### src/rtl/exec_ctl.sv
// Execute-stage controller: latches the decoded bundle, evaluates the condition code,
// interlocks on a busy scoreboard for long-latency results, and drives flush, refill squash and halt.
module exec_ctl #(
    parameter int IDXW   = 4,
    parameter int CTLW   = 24,
    parameter int MULLAT = 2,
    parameter int REFILL = 1
) (
    input  logic            clk,
    input  logic            reset,
    input  logic            dValid,
    output logic            dReady,
    input  logic [3:0]      dCond,
    input  logic [IDXW-1:0] dSrcA,
    input  logic [IDXW-1:0] dSrcB,
    input  logic            dSrcAEn,
    input  logic            dSrcBEn,
    input  logic [IDXW-1:0] dWbIdx,
    input  logic            dWbEn,
    input  logic            dSrWbEn,
    input  logic            dLong,
    input  logic            dBranch,
    input  logic            dExit,
    input  logic [CTLW-1:0] dCtl,
    input  logic [3:0]      flags,
    output logic            eValid,
    output logic [CTLW-1:0] eCtl,
    output logic [IDXW-1:0] wbIdx,
    output logic            wbEn,
    output logic            srWbEn,
    output logic            flush,
    output logic            lwbEn,
    output logic [IDXW-1:0] lwbIdx,
    output logic            halted
);

    localparam int NREG = 2 ** IDXW;
    localparam int RCW  = $clog2(REFILL + 2);

    typedef struct packed {
        logic [3:0]      cond;
        logic [IDXW-1:0] wb_idx;
        logic            wb_en;
        logic            sr_wb_en;
        logic            lng;
        logic            branch;
        logic            ext;
        logic [CTLW-1:0] ctl;
    } ex_t;

    ex_t             ex_q, ex_d;
    logic            e_valid_q, e_valid_d;
    logic [RCW-1:0]  refill_q, refill_d;
    logic            halted_q, halted_d;
    logic [NREG-1:0] busy_q, busy_d;
    logic [MULLAT-1:0] dl_vld_q, dl_vld_d;
    logic [IDXW-1:0] dl_idx_q [MULLAT];
    logic [IDXW-1:0] dl_idx_d [MULLAT];

    logic n_f, z_f, c_f, v_f;
    logic cond_pass, commit, long_commit, hazard, load;

    assign {n_f, z_f, c_f, v_f} = flags;

    assign eValid = e_valid_q;
    assign eCtl   = ex_q.ctl;
    assign wbIdx  = ex_q.wb_idx;
    assign halted = halted_q;
    assign lwbEn  = dl_vld_q[MULLAT-1];
    assign lwbIdx = dl_idx_q[MULLAT-1];

    // NOTE: every signal written here gets a default first, so no path leaves it unassigned (no latch).
    always_comb begin
        cond_pass = 1'b0;
        case (ex_q.cond)
            4'd0:    cond_pass = z_f;
            4'd1:    cond_pass = ~z_f;
            4'd2:    cond_pass = c_f;
            4'd3:    cond_pass = ~c_f;
            4'd4:    cond_pass = n_f;
            4'd5:    cond_pass = ~n_f;
            4'd6:    cond_pass = v_f;
            4'd7:    cond_pass = ~v_f;
            4'd8:    cond_pass = c_f & ~z_f;
            4'd9:    cond_pass = ~c_f | z_f;
            4'd10:   cond_pass = (n_f == v_f);
            4'd11:   cond_pass = (n_f != v_f);
            4'd12:   cond_pass = ~z_f & (n_f == v_f);
            4'd13:   cond_pass = z_f | (n_f != v_f);
            4'd14:   cond_pass = 1'b1;
            default: cond_pass = 1'b0;
        endcase

        commit      = e_valid_q & cond_pass & (refill_q == '0);
        wbEn        = commit & ex_q.wb_en & ~ex_q.lng;
        srWbEn      = commit & ex_q.sr_wb_en;
        flush       = commit & ex_q.branch;
        long_commit = commit & ex_q.lng & ex_q.wb_en;

        // busy_q still holds entries retiring this cycle, so a reader issues only after lwbEn.
        hazard = dValid & ((dSrcAEn & busy_q[dSrcA]) |
                           (dSrcBEn & busy_q[dSrcB]) |
                           (dWbEn   & busy_q[dWbIdx]));
        dReady = ~halted_q & (~hazard | flush);
        load   = dValid & dReady & ~flush;

        e_valid_d = load;
        ex_d      = ex_q;
        if (load) begin
            ex_d.cond     = dCond;
            ex_d.wb_idx   = dWbIdx;
            ex_d.wb_en    = dWbEn;
            ex_d.sr_wb_en = dSrWbEn;
            ex_d.lng      = dLong;
            ex_d.branch   = dBranch;
            ex_d.ext      = dExit;
            ex_d.ctl      = dCtl;
        end

        refill_d = refill_q;
        if (flush)
            refill_d = RCW'(REFILL);
        else if (refill_q != '0)
            refill_d = refill_q - RCW'(1);

        halted_d = halted_q | (commit & ex_q.ext);

        // Set after clear so a new long op wins over a retiring one in the same cycle.
        busy_d = busy_q;
        if (lwbEn)
            busy_d[lwbIdx] = 1'b0;
        if (long_commit)
            busy_d[ex_q.wb_idx] = 1'b1;

        dl_vld_d[0] = long_commit;
        dl_idx_d[0] = ex_q.wb_idx;
        for (int i = 1; i < MULLAT; i++) begin
            dl_vld_d[i] = dl_vld_q[i-1];
            dl_idx_d[i] = dl_idx_q[i-1];
        end
    end

    // NOTE: state is updated with non-blocking assignments so all flops sample the same pre-edge values.
    always_ff @(posedge clk or posedge reset) begin
        if (reset) begin
            ex_q      <= '0;
            e_valid_q <= 1'b0;
            refill_q  <= '0;
            halted_q  <= 1'b0;
            busy_q    <= '0;
            dl_vld_q  <= '0;
            // NOTE: the delay-line indices are flops, not RAM, and are reset so lwbIdx reads 0 out of reset.
            for (int i = 0; i < MULLAT; i++)
                dl_idx_q[i] <= '0;
        end else begin
            ex_q      <= ex_d;
            e_valid_q <= e_valid_d;
            refill_q  <= refill_d;
            halted_q  <= halted_d;
            busy_q    <= busy_d;
            dl_vld_q  <= dl_vld_d;
            for (int i = 0; i < MULLAT; i++)
                dl_idx_q[i] <= dl_idx_d[i];
        end
    end

endmodule

### config.mk
export PLATFORM = asap7
export DESIGN_NAME = exec_ctl
export DESIGN_NICKNAME = d
export VERILOG_FILES = /design/src/rtl/exec_ctl.sv
export SDC_FILE = /design/constraint.sdc
export NUM_CORES = 1
export LEC_CHECK = 0
export BUFFER_PORTS_ARGS = -buffer_cell BUFx4_ASAP7_75t_R
export CAP_MARGIN = 15
export CORE_ASPECT_RATIO = 2
export CORE_MARGIN = 1
export CORE_UTILIZATION = 40
export CORNER = TC
export DETAILED_ROUTE_END_ITERATION = 8
export HOLD_SLACK_MARGIN = 3.0
export RECOVER_POWER = 100
export SLEW_MARGIN = 0
export SYNTH_ARGS = -nofsm -noshare
export SYNTH_HDL_FRONTEND = slang
export SYNTH_SLANG_ARGS = --single-unit
### constraint.sdc
# times in ps, capacitances in fF
create_clock -name clk -period 890 [get_ports clk]
set_clock_uncertainty 10 [all_clocks]
set_input_delay 178 -clock clk [delete_from_list [all_inputs] [get_ports clk]]
set_output_delay 178 -clock clk [all_outputs]
set_load 1 [all_outputs]
==> results of run 1 <==
[metrics by stage]
step / hold slack [ps] / power (mW) / area, µm² / setup slack [ps]
6_report: 34.0 / 0.429 / 71.1 / 195
5_1_grt: 36.5 / 0.444 / 71.1 / 186
4_1_cts: 34.1 / 0.431 / 71.2 / 223
3_5_place_dp: 37.2 / 0.370 / 69.4 / 225
3_3_place_gp: 37.1 / 0.368 / 69.4 / 226
2_1_floorplan: 36.6 / 0.329 / 61.1 / 282
[power by group through the flow]
stage / registers [mW] / logic (mW) / clock network [mW]
3_5_place_dp: 0.174 / 0.195 / 0
4_1_cts: 0.172 / 0.196 / 0.0632
5_1_grt: 0.174 / 0.204 / 0.0658
2_1_floorplan: 0.165 / 0.164 / 0
3_3_place_gp: 0.174 / 0.195 / 0
6_report: 0.172 / 0.195 / 0.0622
[path summary, 6_finish.rpt]
check | depth (start not counted) | to | slack [ps]
max in group asynchronous | 3 | eCtl[23]$_DFFE_PP0P_ | 609
max | 10 | dReady | 195
min | 1 | lwbIdx[0]$_DFF_PP0_ | 34
min reg2reg | 1 | lwbIdx[0]$_DFF_PP0_ | 34
max reg2reg | 9 | eCtl[22]$_DFFE_PP0P_ | 355
min in group asynchronous | 3 | eCtl[1]$_DFFE_PP0P_ | 186
[worst register-to-register path, stage delays in order, from the launching register on]
cell and delay [ps]:
DFFASRHQNx1_ASAP7_75t_R 85, NAND2x1_ASAP7_75t_R 16, OA211x2_ASAP7_75t_R 39, AO21x1_ASAP7_75t_R 22, OA211x2_ASAP7_75t_R 31, OR4x1_ASAP7_75t_R 38, BUFx2_ASAP7_75t_R 61, NOR3x1_ASAP7_75t_R 92
BUFx2_ASAP7_75t_R 75, OA21x2_ASAP7_75t_R 49
[cells in the final DEF (no fill, tap or decap), types with 2 or more instances in the layout]
| cell | count |
|---|---|
| AND2x2_ASAP7_75t_R | 9 |
| AND3x1_ASAP7_75t_R | 9 |
| AO21x1_ASAP7_75t_R | 22 |
| AO32x1_ASAP7_75t_R | 11 |
| BUFx2_ASAP7_75t_R | 4 |
| BUFx3_ASAP7_75t_R | 2 |
| BUFx4_ASAP7_75t_R | 100 |
| BUFx8_ASAP7_75t_R | 2 |
| DFFASRHQNx1_ASAP7_75t_R | 67 |
| INVx1_ASAP7_75t_R | 80 |
| INVx3_ASAP7_75t_R | 2 |
| INVx4_ASAP7_75t_R | 2 |
| NAND2x1_ASAP7_75t_R | 27 |
| NAND3x1_ASAP7_75t_R | 2 |
| NOR2x1_ASAP7_75t_R | 18 |
| OA211x2_ASAP7_75t_R | 23 |
| OA21x2_ASAP7_75t_R | 39 |
| OAI21x1_ASAP7_75t_R | 7 |
| OAI22x1_ASAP7_75t_R | 2 |
| OR2x2_ASAP7_75t_R | 4 |
| OR3x1_ASAP7_75t_R | 6 |
| OR4x1_ASAP7_75t_R | 49 |
| OR5x1_ASAP7_75t_R | 4 |
| TIEHIx1_ASAP7_75t_R | 67 |
[cell type report]
cell class / count / area share
Clock buffer: 11 / 0.0178
Inverter: 80 / 0.0492
Sequential cell: 67 / 0.357
Multi-Input combinational cell: 239 / 0.340
Timing Repair Buffer: 97 / 0.137
Tie cell: 67 / 0.0412
Tap cell: 124 / 0.0509
Clock inverter: 5 / 0.00616
[registers in the layout (all words and copies together), names as in the netlist]
signal / flops
ex_q: 9
dl_idx_d: 4
eCtl: 24
dl_vld_q: 2
lwbIdx: 4
halted: 1
refill_q: 2
eValid: 1
busy_q: 16
wbIdx: 4
[kinds of logic after synthesis]
kind of cell	after synthesis
AO/OA/AOI/OAI	106
XOR/XNOR	1
buffers and inverters	135
flip-flops	67
other	1
AND/OR/NAND/NOR	132
[metal layers]
metal,GRT usage,share of wire,up-vias,wire (µm)
M5,0.0360,0.054,0,75
M2,0.148,0.30,2360,415
M3,0.199,0.57,270,781
M7,0,0,-,0
M6,0,0,0,0
M4,0.0280,0.078,66,108
M1,-,-,1653,-
==> metrics.md, run 1 <==
| Metric | Value |
|---|---|
| Number of cells produced by synthesis | 442 |
| Largest fanout on the critical path | 39 |
| Run status | complete, no violations |
| Start-to-end type of the worst setup path | in -> out |
| Die width | 10.5 µm |
| Antenna violation net count after detailed routing | 0 |
| CP Cell Sequence | BUFx2 -> NAND2x1 -> OA211x2 -> AO21x1 -> OA211x2 -> OR4x1 -> BUFx2 -> NOR2x1 -> OA21x2 -> BUFx4 |
| Startpoint kind of the worst setup timing path | primary input |
| Std cell rows | 62 |
| Combinational group share of total power | 0.454 |
| Unique cell type count in the Yosys netlist | 29 |
| Via-per-instance ratio | 6.30 |
| Total Negative Setup Slacks | 0 ps |
| Sw Ratio | 0.368 |
| Category of the worst setup path capture point | output port |
| Wire length of the first global-routing pass | 2140 µm |
| Clock transition at the registers of the reported paths | 22 ps |
| Most used flip-flop cell after synthesis | DFFASRHQNx1_ASAP7_75t_R |
| Internal power | 0.271 mW |
| Mean area per synthesized cell | 0.132 µm² |
| Synth area leaders | DFFASRHQNx1_ASAP7_75t_R 44%, OR4x1_ASAP7_75t_R 8.6%, OA21x2_ASAP7_75t_R 6.8% |
| Average wire per standard cell | 2.00 µm |
| Delay of the slowest critical-path stage | 61 ps |
| Number of remaining DRC errors | 0 |
| Worst min path class | reg -> reg |
| Post-synthesis simple-gate area fraction | 0.218 |
| Unrepaired setup endpoints after global routing | false |
| Required arrival time at the worst endpoint | 702 ps |
| Share of the core filled with cells in the final layout | 0.501 |
| Area grow syn2layout | 22.0% |
| Worst Path Buf+Inv | 3 |
| 1st-iter DRT viols | 115 |
| Highest clock rate | 1.44 GHz |
| Clock net sink count | 67 |
| Number of synthesis warnings | 1 |
| Final critical delay including setup and external delays | 695 ps |
| Detailed Place HPWL | 1060 µm |
| Worst Min Path Start | dl_idx_d[0]$_DFF_PP0_ |
| Sw Pwr | 0.158 mW |
| Part of the cycle the worst path needs | 0.781 |
| Part of the total power dissipated in sequential elements | 0.401 |
| Clock latency on the worst-skew pair | 63 ps |
| Combined flip-flop and latch cell area | 25.4 µm² |
| DP Cell Count | 674 |
| Share of post-route cells with drive strength above 1 | 0.337 |
| Number of CTS-inserted buffers | 9 |
| Clock network power share | 0.145 |
| Adder-cell share of the synthesized area | 0 |
| Fillcell total | 793 |
| Slew at the pin closest to its max-slew limit | 315 ps |
| Compound-cell area share of the yosys netlist | 0.195 |
| Area inside the core boundary | 142 µm² |
| Total Routed Length | 1380 µm |
| Xor-xnor portion of the synthesized cell area | 0.00275 |
| Number of failing hold endpoints at the final stage | 0 |
| Via count | 4349 |
| Slowest cell on the critical path | BUFx2_ASAP7_75t_R |
| GR Util All Layers | 0.0853 |
| Async set-or-reset flop fraction in the synthesized netlist | 1.00 |
| Maximum number of pins on one net before global-route repair | 68 |
| Final #Nets | 615 |
| Seq cells post-synth | 67 |
| Number of levels the H-tree was split into | 3 |
| Worst rel slew slack | 0.0156 |
| Number of standard cells in the final layout excluding fillers | 690 |
| Root Buffer Master | BUFx4_ASAP7_75t_R |
| Fin. max-slew vios | 0 |
| Chip Height | 19.1 µm |
| Gr ovfl total | 0 |
| Most frequent cells after synthesis | 80 x INVx1_ASAP7_75t_R, 67 x DFFASRHQNx1_ASAP7_75t_R, 49 x OR4x1_ASAP7_75t_R |
| Arrival time at the worst endpoint | 507 ps |
| Post-synthesis cell area | 58.2 µm² |
| Dominant cell type by area after synthesis | DFFASRHQNx1_ASAP7_75t_R |
| Cell class contributing the biggest share of worst-path delay | buffers and inverters |
| Vias in the first global route | 4247 |
| Number of hold buffers added after CTS | 0 |
| Worst IR Drop VDD | 0.00132 V |
| IO buf count | 92 |
| Max-cap violations | 0 |
| Footprint of the multi-input gates | 24.2 µm² |
| Cell with the most instances after synthesis | INVx1_ASAP7_75t_R |
| Launch point of the critical path | dWbIdx[1] |
| Static leakage | 50.5 nW |
| Critical R2R Launch | busy_q[15]$_DFF_PP0_ |
| Resize count post-CTS | 0 |
| Count of final setup violators | 0 |
| Global placer's final weighted congestion | 0.626 |
| Ant diodes | 0 |
| Initial cell density of the core | 0.410 |
| I/O pin total | 93 |
| Number of buffers inserted to repair setup after CTS | 0 |
| Clock tree from TritonCTS | built |
| Detailed Routing Iterations Pass 1 | 4 |
| Yosys top cell area share | 0.436 |
| Dominant combinational cell family by area after synthesis | simple AND/OR/NAND/NOR gates |
| Ratio of total power to cell area | 6040 mW/mm² |
| Die Area | 201 µm² |
| Maximum number of buffers from clock root to sink | 2 |
| Register area share after synthesis | 0.436 |
Note: power is estimated with default switching activity, not from simulation.
==> run 2, diff against run 1 <==
Clock period 890 ps to 670 ps, I/O delays scaled along.
==> run 2 against run 1 <==
Effect of this change:
- wire length fell by 1.0%
- highest routed layer unchanged
- die area is the same
- clock power is 34% higher
- largest power group unchanged
- critical path depth fell by 3
==> metrics.md, run 2 (synthesis gave the netlist of run 1 again) <==
| Metric | Value |
|---|---|
| Run status | complete, no violations |
| Worst rel slew slack | 0.370 |
| Placed Instance Area | 69.5 µm² |
| Wire length of the first global-routing pass | 2090 µm |
| Largest fanout on the critical path | 17 |
| Root Buffer Master | BUFx4_ASAP7_75t_R |
| Slew at the pin closest to its max-slew limit | 202 ps |
| Count of final setup violators | 0 |
| Final instance area | 71.0 µm² |
| Number of flip-flops under the largest register name | 24 |
| Unrepaired setup endpoints after global routing | false |
| Vias in the first global route | 4143 |
| Worst min path class | reg -> reg |
| Final #Nets | 615 |
| IO buf count | 92 |
| Initial cell density of the core | 0.410 |
| Ant diodes | 0 |
| Worst IR Drop VDD | 0.00176 V |
| Required arrival time at the worst endpoint | 526 ps |
| Share of post-route cells with drive strength above 1 | 0.336 |
| Max-cap violations | 0 |
| Number of remaining DRC errors | 0 |
| Number of CTS-inserted buffers | 9 |
| Maximum number of pins on one net before global-route repair | 47 |
| Number of buffers inserted to repair setup after CTS | 0 |
| Start-to-end type of the worst setup path | reg -> out |
| Static leakage | 50.5 nW |
| Wire length on M3 | 777 µm |
| DP Cell Count | 674 |
| GR Util All Layers | 0.0842 |
| Global placer's final weighted congestion | 0.632 |
| 1st-iter DRT viols | 87 |
| Via count | 4316 |
| Clock transition at the registers of the reported paths | 22 ps |
| Total Negative Setup Slacks | 0 ps |
| Std cell rows | 62 |
| Startpoint kind of the worst setup timing path | register |
| Gr ovfl total | 0 |
| Most common library cell in the layout ignoring fill and taps | BUFx4_ASAP7_75t_R |
| Maximum number of buffers from clock root to sink | 2 |
| Clock latency on the worst-skew pair | 62 ps |
| Detailed Routing Iterations Pass 1 | 4 |
| Arrival time at the worst endpoint | 412 ps |
| I/O pin total | 93 |
| Area inside the core boundary | 142 µm² |
| Average wire per standard cell | 1.98 µm |
| Detailed Place HPWL | 1060 µm |
| Resize count post-CTS | 0 |
| Category of the worst setup path capture point | output port |
| Clock tree from TritonCTS | built |
| Routed length on M2 | 433 µm |
| Part of the cycle the worst path needs | 0.830 |
| Depth of the worst register-to-register path | 9 |
| Number of standard cells in the final layout excluding fillers | 689 |
| Number of hold buffers added after CTS | 0 |
| Routed wl M4 | 90 µm |
| Antenna violation net count after detailed routing | 0 |
| Hold Crit Depth | 1 |
| Via-per-instance ratio | 6.26 |
| Number of levels the H-tree was split into | 3 |
| Final critical delay including setup and external delays | 556 ps |
| Highest clock rate | 1.80 GHz |
| Most frequent cells in the layout | 100 x BUFx4_ASAP7_75t_R, 80 x INVx1_ASAP7_75t_R, 67 x DFFASRHQNx1_ASAP7_75t_R, 67 x TIEHIx1_ASAP7_75t_R, 49 x OR4x1_ASAP7_75t_R |
| Die Area | 201 µm² |
| Fin. max-slew vios | 0 |
| Die width | 10.5 µm |
| Ratio of total power to cell area | 8030 mW/mm² |
| Total Routed Length | 1370 µm |
| Clock net sink count | 67 |
| Number of failing hold endpoints at the final stage | 0 |
| Area grow syn2layout | 22.0% |
| Chip Height | 19.1 µm |
==> run 2: changes by cell type in the layout (fill, tap and decap cells not counted), sizes merged <==
cell / change
INV: -4
BUF: +3
==> run 2: report_power, final <==
group	switching (mW)	total [mW]	internal [mW]
clock	0.0399	0.0836	0.0437
combinational	0.123	0.259	0.136
sequential	0.0417	0.228	0.186
==> run 2: critical path: stages (launching register included) <==
cell,delay [ps]
DFFASRHQNx1_ASAP7_75t_R,93
OR2x2_ASAP7_75t_R,35
OA211x2_ASAP7_75t_R,36
OR3x1_ASAP7_75t_R,36
AO21x1_ASAP7_75t_R,27
AOI21x1_ASAP7_75t_R,56
AND2x2_ASAP7_75t_R,39
BUFx4_ASAP7_75t_R,24
==> run 2: area by class of cell <==
class,instances,area [µm²]
clock buffers,14,1.62
flip-flops and latches,67,25.4
well taps,124,3.62
inverters,80,3.50
clock inverters,1,0.0729
fillers,800,70.9
repair buffers,97,9.75
tie cells,67,2.93
multi-input cells,239,24.2
==> run 2: through the flow <==
step                hold WS, ps  total power [mW]  utilization  setup WS, ps
floorplan                  36.6             0.437            -           150
global placement           37.4             0.490        0.490           121
detailed placement         37.7             0.491        0.490           121
CTS                        34.7             0.573        0.502           116
global route               35.2             0.590        0.501           102
finish                     33.1             0.570        0.501           114
==> run 2: final timing paths <==
| path | slack (ps) | startpoint | endpoint |
|---|---|---|---|
| worst max register to register | 148 | busy_q[15]$_DFF_PP0_ | eCtl[19]$_DFFE_PP0P_ |
| min in group asynchronous | 109 | reset | eCtl[3]$_DFFE_PP0P_ |
| worst max-delay path | 114 | ex_q[35]$_DFFE_PP0P_ | srWbEn |
| worst min-delay path | 33 | dl_idx_d[2]$_DFF_PP0_ | lwbIdx[2]$_DFF_PP0_ |
| max in group asynchronous | 373 | reset | eCtl[12]$_DFFE_PP0P_ |
| worst min register to register | 33 | dl_idx_d[2]$_DFF_PP0_ | lwbIdx[2]$_DFF_PP0_ |
==> run 2: metal layers <==
| metal | global-route usage | vias to the layer above | part of all wire |
|---|---|---|---|
| M1 | - | 1652 | - |
| M2 | 0.150 | 2380 | 0.32 |
| M3 | 0.194 | 225 | 0.57 |
| M4 | 0.0265 | 59 | 0.066 |
| M5 | 0.0348 | 0 | 0.048 |
| M6 | 0 | 0 | 0 |
| M7 | 0 | - | 0 |
==> run 3, diff against run 2 <==
Settings changed: ABC_AREA set to 1.
Clock period 670 ps to 550 ps, I/O delays scaled along.
==> run 3 against run 2 <==
Effect of this change:
- the flow now finishes with violations (max-capacitance violations, max-slew violations)
- via count grew 9.8%
- hold slack gained 0.87 ps
- setup slack lost 80 ps
- final area grew 21%
- sequential power shrank 48%
- global-route usage shrank 0.18 points
- flip-flop and latch count is the same
- cell count grew 16%
- wire length grew 14%
- critical path depth grew 2
==> metrics.md, run 3 <==
| Metric | Value |
|---|---|
| Required arrival time at the worst endpoint | 430 ps |
| Unique cell type count in the Yosys netlist | 31 |
| Static leakage | 71.0 nW |
| Smallest hold slack | 34.0 ps |
| Number of synthesis warnings | 1 |
| Die Area | 243 µm² |
| Worst rel slew slack | -0.428 |
| Sw Ratio | 0.299 |
| Gr ovfl total | 0 |
| Start-to-end type of the worst setup path | reg -> out |
| Seq cells post-synth | 67 |
| Combinational group share of total power | 0.174 |
| Number of buffers inserted to repair setup after CTS | 0 |
| Share of post-route cells with drive strength above 1 | 0.299 |
| GR Util All Layers | 0.0824 |
| Number of cells produced by synthesis | 537 |
| CP Cell Sequence | INVx1 -> NOR2x1 -> OAI21x1 -> AOI21x1 -> NOR3x1 -> OAI21x1 -> NOR2x1 -> AND2x2 -> BUFx4 |
| Slowest cell on the critical path | DFFASRHQNx1_ASAP7_75t_R |
| Clock tree from TritonCTS | built |
| Final critical delay including setup and external delays | 516 ps |
| Wire length of the first global-routing pass | 2500 µm |
| Yosys top cell area share | 0.350 |
| Unrepaired setup endpoints after global routing | false |
| Worst min path class | reg -> reg |
| Highest metal layer with signal wires | M5 |
| I/O pin total | 93 |
| Ratio of total power to cell area | 3100 mW/mm² |
| Area grow syn2layout | 18.3% |
| Die width | 11.5 µm |
| Delay of the slowest critical-path stage | 110 ps |
| Routed length on M2 | 484 µm |
| Detailed Place HPWL | 1240 µm |
| Register area share after synthesis | 0.350 |
| Combined flip-flop and latch cell area | 25.4 µm² |
| Arrival time at the worst endpoint | 396 ps |
| Area inside the core boundary | 180 µm² |
| Synth area leaders | DFFASRHQNx1_ASAP7_75t_R 35%, AO31x2_ASAP7_75t_R 12%, NAND2x1_ASAP7_75t_R 11% |
| Average wire per standard cell | 1.96 µm |
| Final #Nets | 710 |
| Total Negative Setup Slacks | 0 ps |
| Resize count post-CTS | 0 |
| Number of failing hold endpoints at the final stage | 0 |
| Wire length on M3 | 924 µm |
| Worst IR Drop VDD | 0.00133 V |
| 1st-iter DRT viols | 39 |
| Root Buffer Master | BUFx4_ASAP7_75t_R |
| Total Routed Length | 1560 µm |
| Internal power | 0.187 mW |
| Startpoint kind of the worst setup timing path | register |
| Number of remaining DRC errors | 0 |
| IO buf count | 92 |
| Slew at the pin closest to its max-slew limit | 457 ps |
| Maximum number of buffers from clock root to sink | 2 |
| Clock net sink count | 67 |
| Number of levels the H-tree was split into | 3 |
| Category of the worst setup path capture point | output port |
| Antenna violation net count after detailed routing | 0 |
| Clock transition at the registers of the reported paths | 22 ps |
| Cell class contributing the biggest share of worst-path delay | flip-flops |
| Most used flip-flop cell after synthesis | DFFASRHQNx1_ASAP7_75t_R |
| Maximum number of pins on one net before global-route repair | 52 |
| Number of hold buffers added after CTS | 0 |
| Std cell rows | 70 |
| Highest clock rate | 1.94 GHz |
| Via count | 4740 |
| Detailed Routing Iterations Pass 1 | 3 |
| Initial cell density of the core | 0.405 |
| Vias in the first global route | 4843 |
| Failing checks | max-capacitance violations, max-slew violations |
| Max-cap violations | 1 |
| Post-synthesis cell area | 72.7 µm² |
| Fillcell total | 973 |
| Part of the cycle the worst path needs | 0.939 |
| Via-per-instance ratio | 5.93 |
| Number of flip-flops under the largest register name | 24 |
| Footprint of the multi-input gates | 38.3 µm² |
| Count of final setup violators | 0 |
| Part of the total power dissipated in sequential elements | 0.447 |
| Run status | finished, violations left |
| Worst Path Buf+Inv | 2 |
| Largest fanout on the critical path | 11 |
| Fin. max-slew vios | 52 |
| Most common library cell in the layout ignoring fill and taps | BUFx4_ASAP7_75t_R |
| Clock network power share | 0.380 |
| Total chip power | 0.266 mW |
| Most frequent cells in the layout | 100 x BUFx4_ASAP7_75t_R, 98 x NAND2x1_ASAP7_75t_R, 81 x INVx1_ASAP7_75t_R |
| Ant diodes | 0 |
| Global placer's final weighted congestion | 0.575 |
| Async set-or-reset flop fraction in the synthesized netlist | 1.00 |
| Dominant cell type by area after synthesis | DFFASRHQNx1_ASAP7_75t_R |
| Chip Height | 21.1 µm |
| Clock latency on the worst-skew pair | 62 ps |
| Sw Pwr | 0.0796 mW |
| Routed wl M4 | 71 µm |
| Most frequent cells after synthesis | 95 x NAND2x1_ASAP7_75t_R, 81 x INVx1_ASAP7_75t_R, 67 x DFFASRHQNx1_ASAP7_75t_R |
| Mean area per synthesized cell | 0.135 µm² |
| Cell with the most instances after synthesis | NAND2x1_ASAP7_75t_R |
| Number of CTS-inserted buffers | 9 |
-- run 3: power by group through the flow --
stage | Clock [mW] | Combinational [mW] | Sequential [mW]
2_1_floorplan | 0 | 0.0324 | 0.123
6_report | 0.101 | 0.0462 | 0.119
4_1_cts | 0.103 | 0.0467 | 0.119
3_3_place_gp | 0 | 0.0463 | 0.122
3_5_place_dp | 0 | 0.0467 | 0.122
5_1_grt | 0.107 | 0.0488 | 0.119
-- run 3: kinds of logic (layout without fill, tap and decap cells) --
group	count (synthesis)	after routing	synth area share
simple gates	194	194	0.260
buf+inv	141	197	0.121
compound gates	133	133	0.266
flops	67	67	0.350
other cells	1	67	0.000602
xor+xnor	1	1	0.00221
-- run 3: final timing paths --
path                                         end  slack [ps]                   from  cells after the start
setup / recovery                            wbEn          34   ex_q[34]$_DFFE_PP0P_                      9
hold / removal               lwbIdx[2]$_DFF_PP0_          34  dl_idx_d[2]$_DFF_PP0_                      1
setup reg to reg            eCtl[14]$_DFFE_PP0P_          73   ex_q[34]$_DFFE_PP0P_                     11
hold reg to reg              lwbIdx[2]$_DFF_PP0_          34  dl_idx_d[2]$_DFF_PP0_                      1
max in group asynchronous  dl_vld_q[0]$_DFF_PP0_         205                  reset                      3
min in group asynchronous   eCtl[15]$_DFFE_PP0P_         160                  reset                      2
-- run 3: layout make-up --
cell class	count	area share
multi-input combinational	328	0.445
sequential	67	0.295
timing repair buffer	99	0.116
tap	140	0.0475
inverter	84	0.0434
tie	67	0.0341
clock buffer	13	0.0180
clock inverter	1	0.00102
-- run 3: routing by layer --
metal | vias up | global-route usage
M1 | 1854 | -
M2 | 2628 | 0.138
M3 | 182 | 0.202
M4 | 76 | 0.0206
M5 | 0 | 0.0344
M6 | 0 | 0
M7 | - | 0
-- run 3: through the flow --
| step | setup slack (ps) | area (µm²) | std cells | utilization |
|---|---|---|---|---|
| after floorplan | 81.4 | 75.6 | 603 | - |
| after global placement | 80.5 | 84.7 | 785 | 0.471 |
| after detailed placement | 73.1 | 84.7 | 785 | 0.471 |
| after CTS | 25.9 | 86.3 | 799 | 0.480 |
| after global routing | 12.6 | 86.0 | 799 | 0.479 |
| final | 33.5 | 86.0 | 799 | 0.479 |
-- run 3: worst reg2reg max path, stage by stage (launching register included) --
cell and delay, ps:
DFFASRHQNx1_ASAP7_75t_R 110, INVx1_ASAP7_75t_R 27, NOR2x1_ASAP7_75t_R 22, OAI21x1_ASAP7_75t_R 15, AOI21x1_ASAP7_75t_R 24, NOR3x1_ASAP7_75t_R 22
OAI21x1_ASAP7_75t_R 36, OAI21x1_ASAP7_75t_R 22, NOR3x1_ASAP7_75t_R 17, BUFx2_ASAP7_75t_R 97, NAND2x1_ASAP7_75t_R 41, NAND2x1_ASAP7_75t_R 18
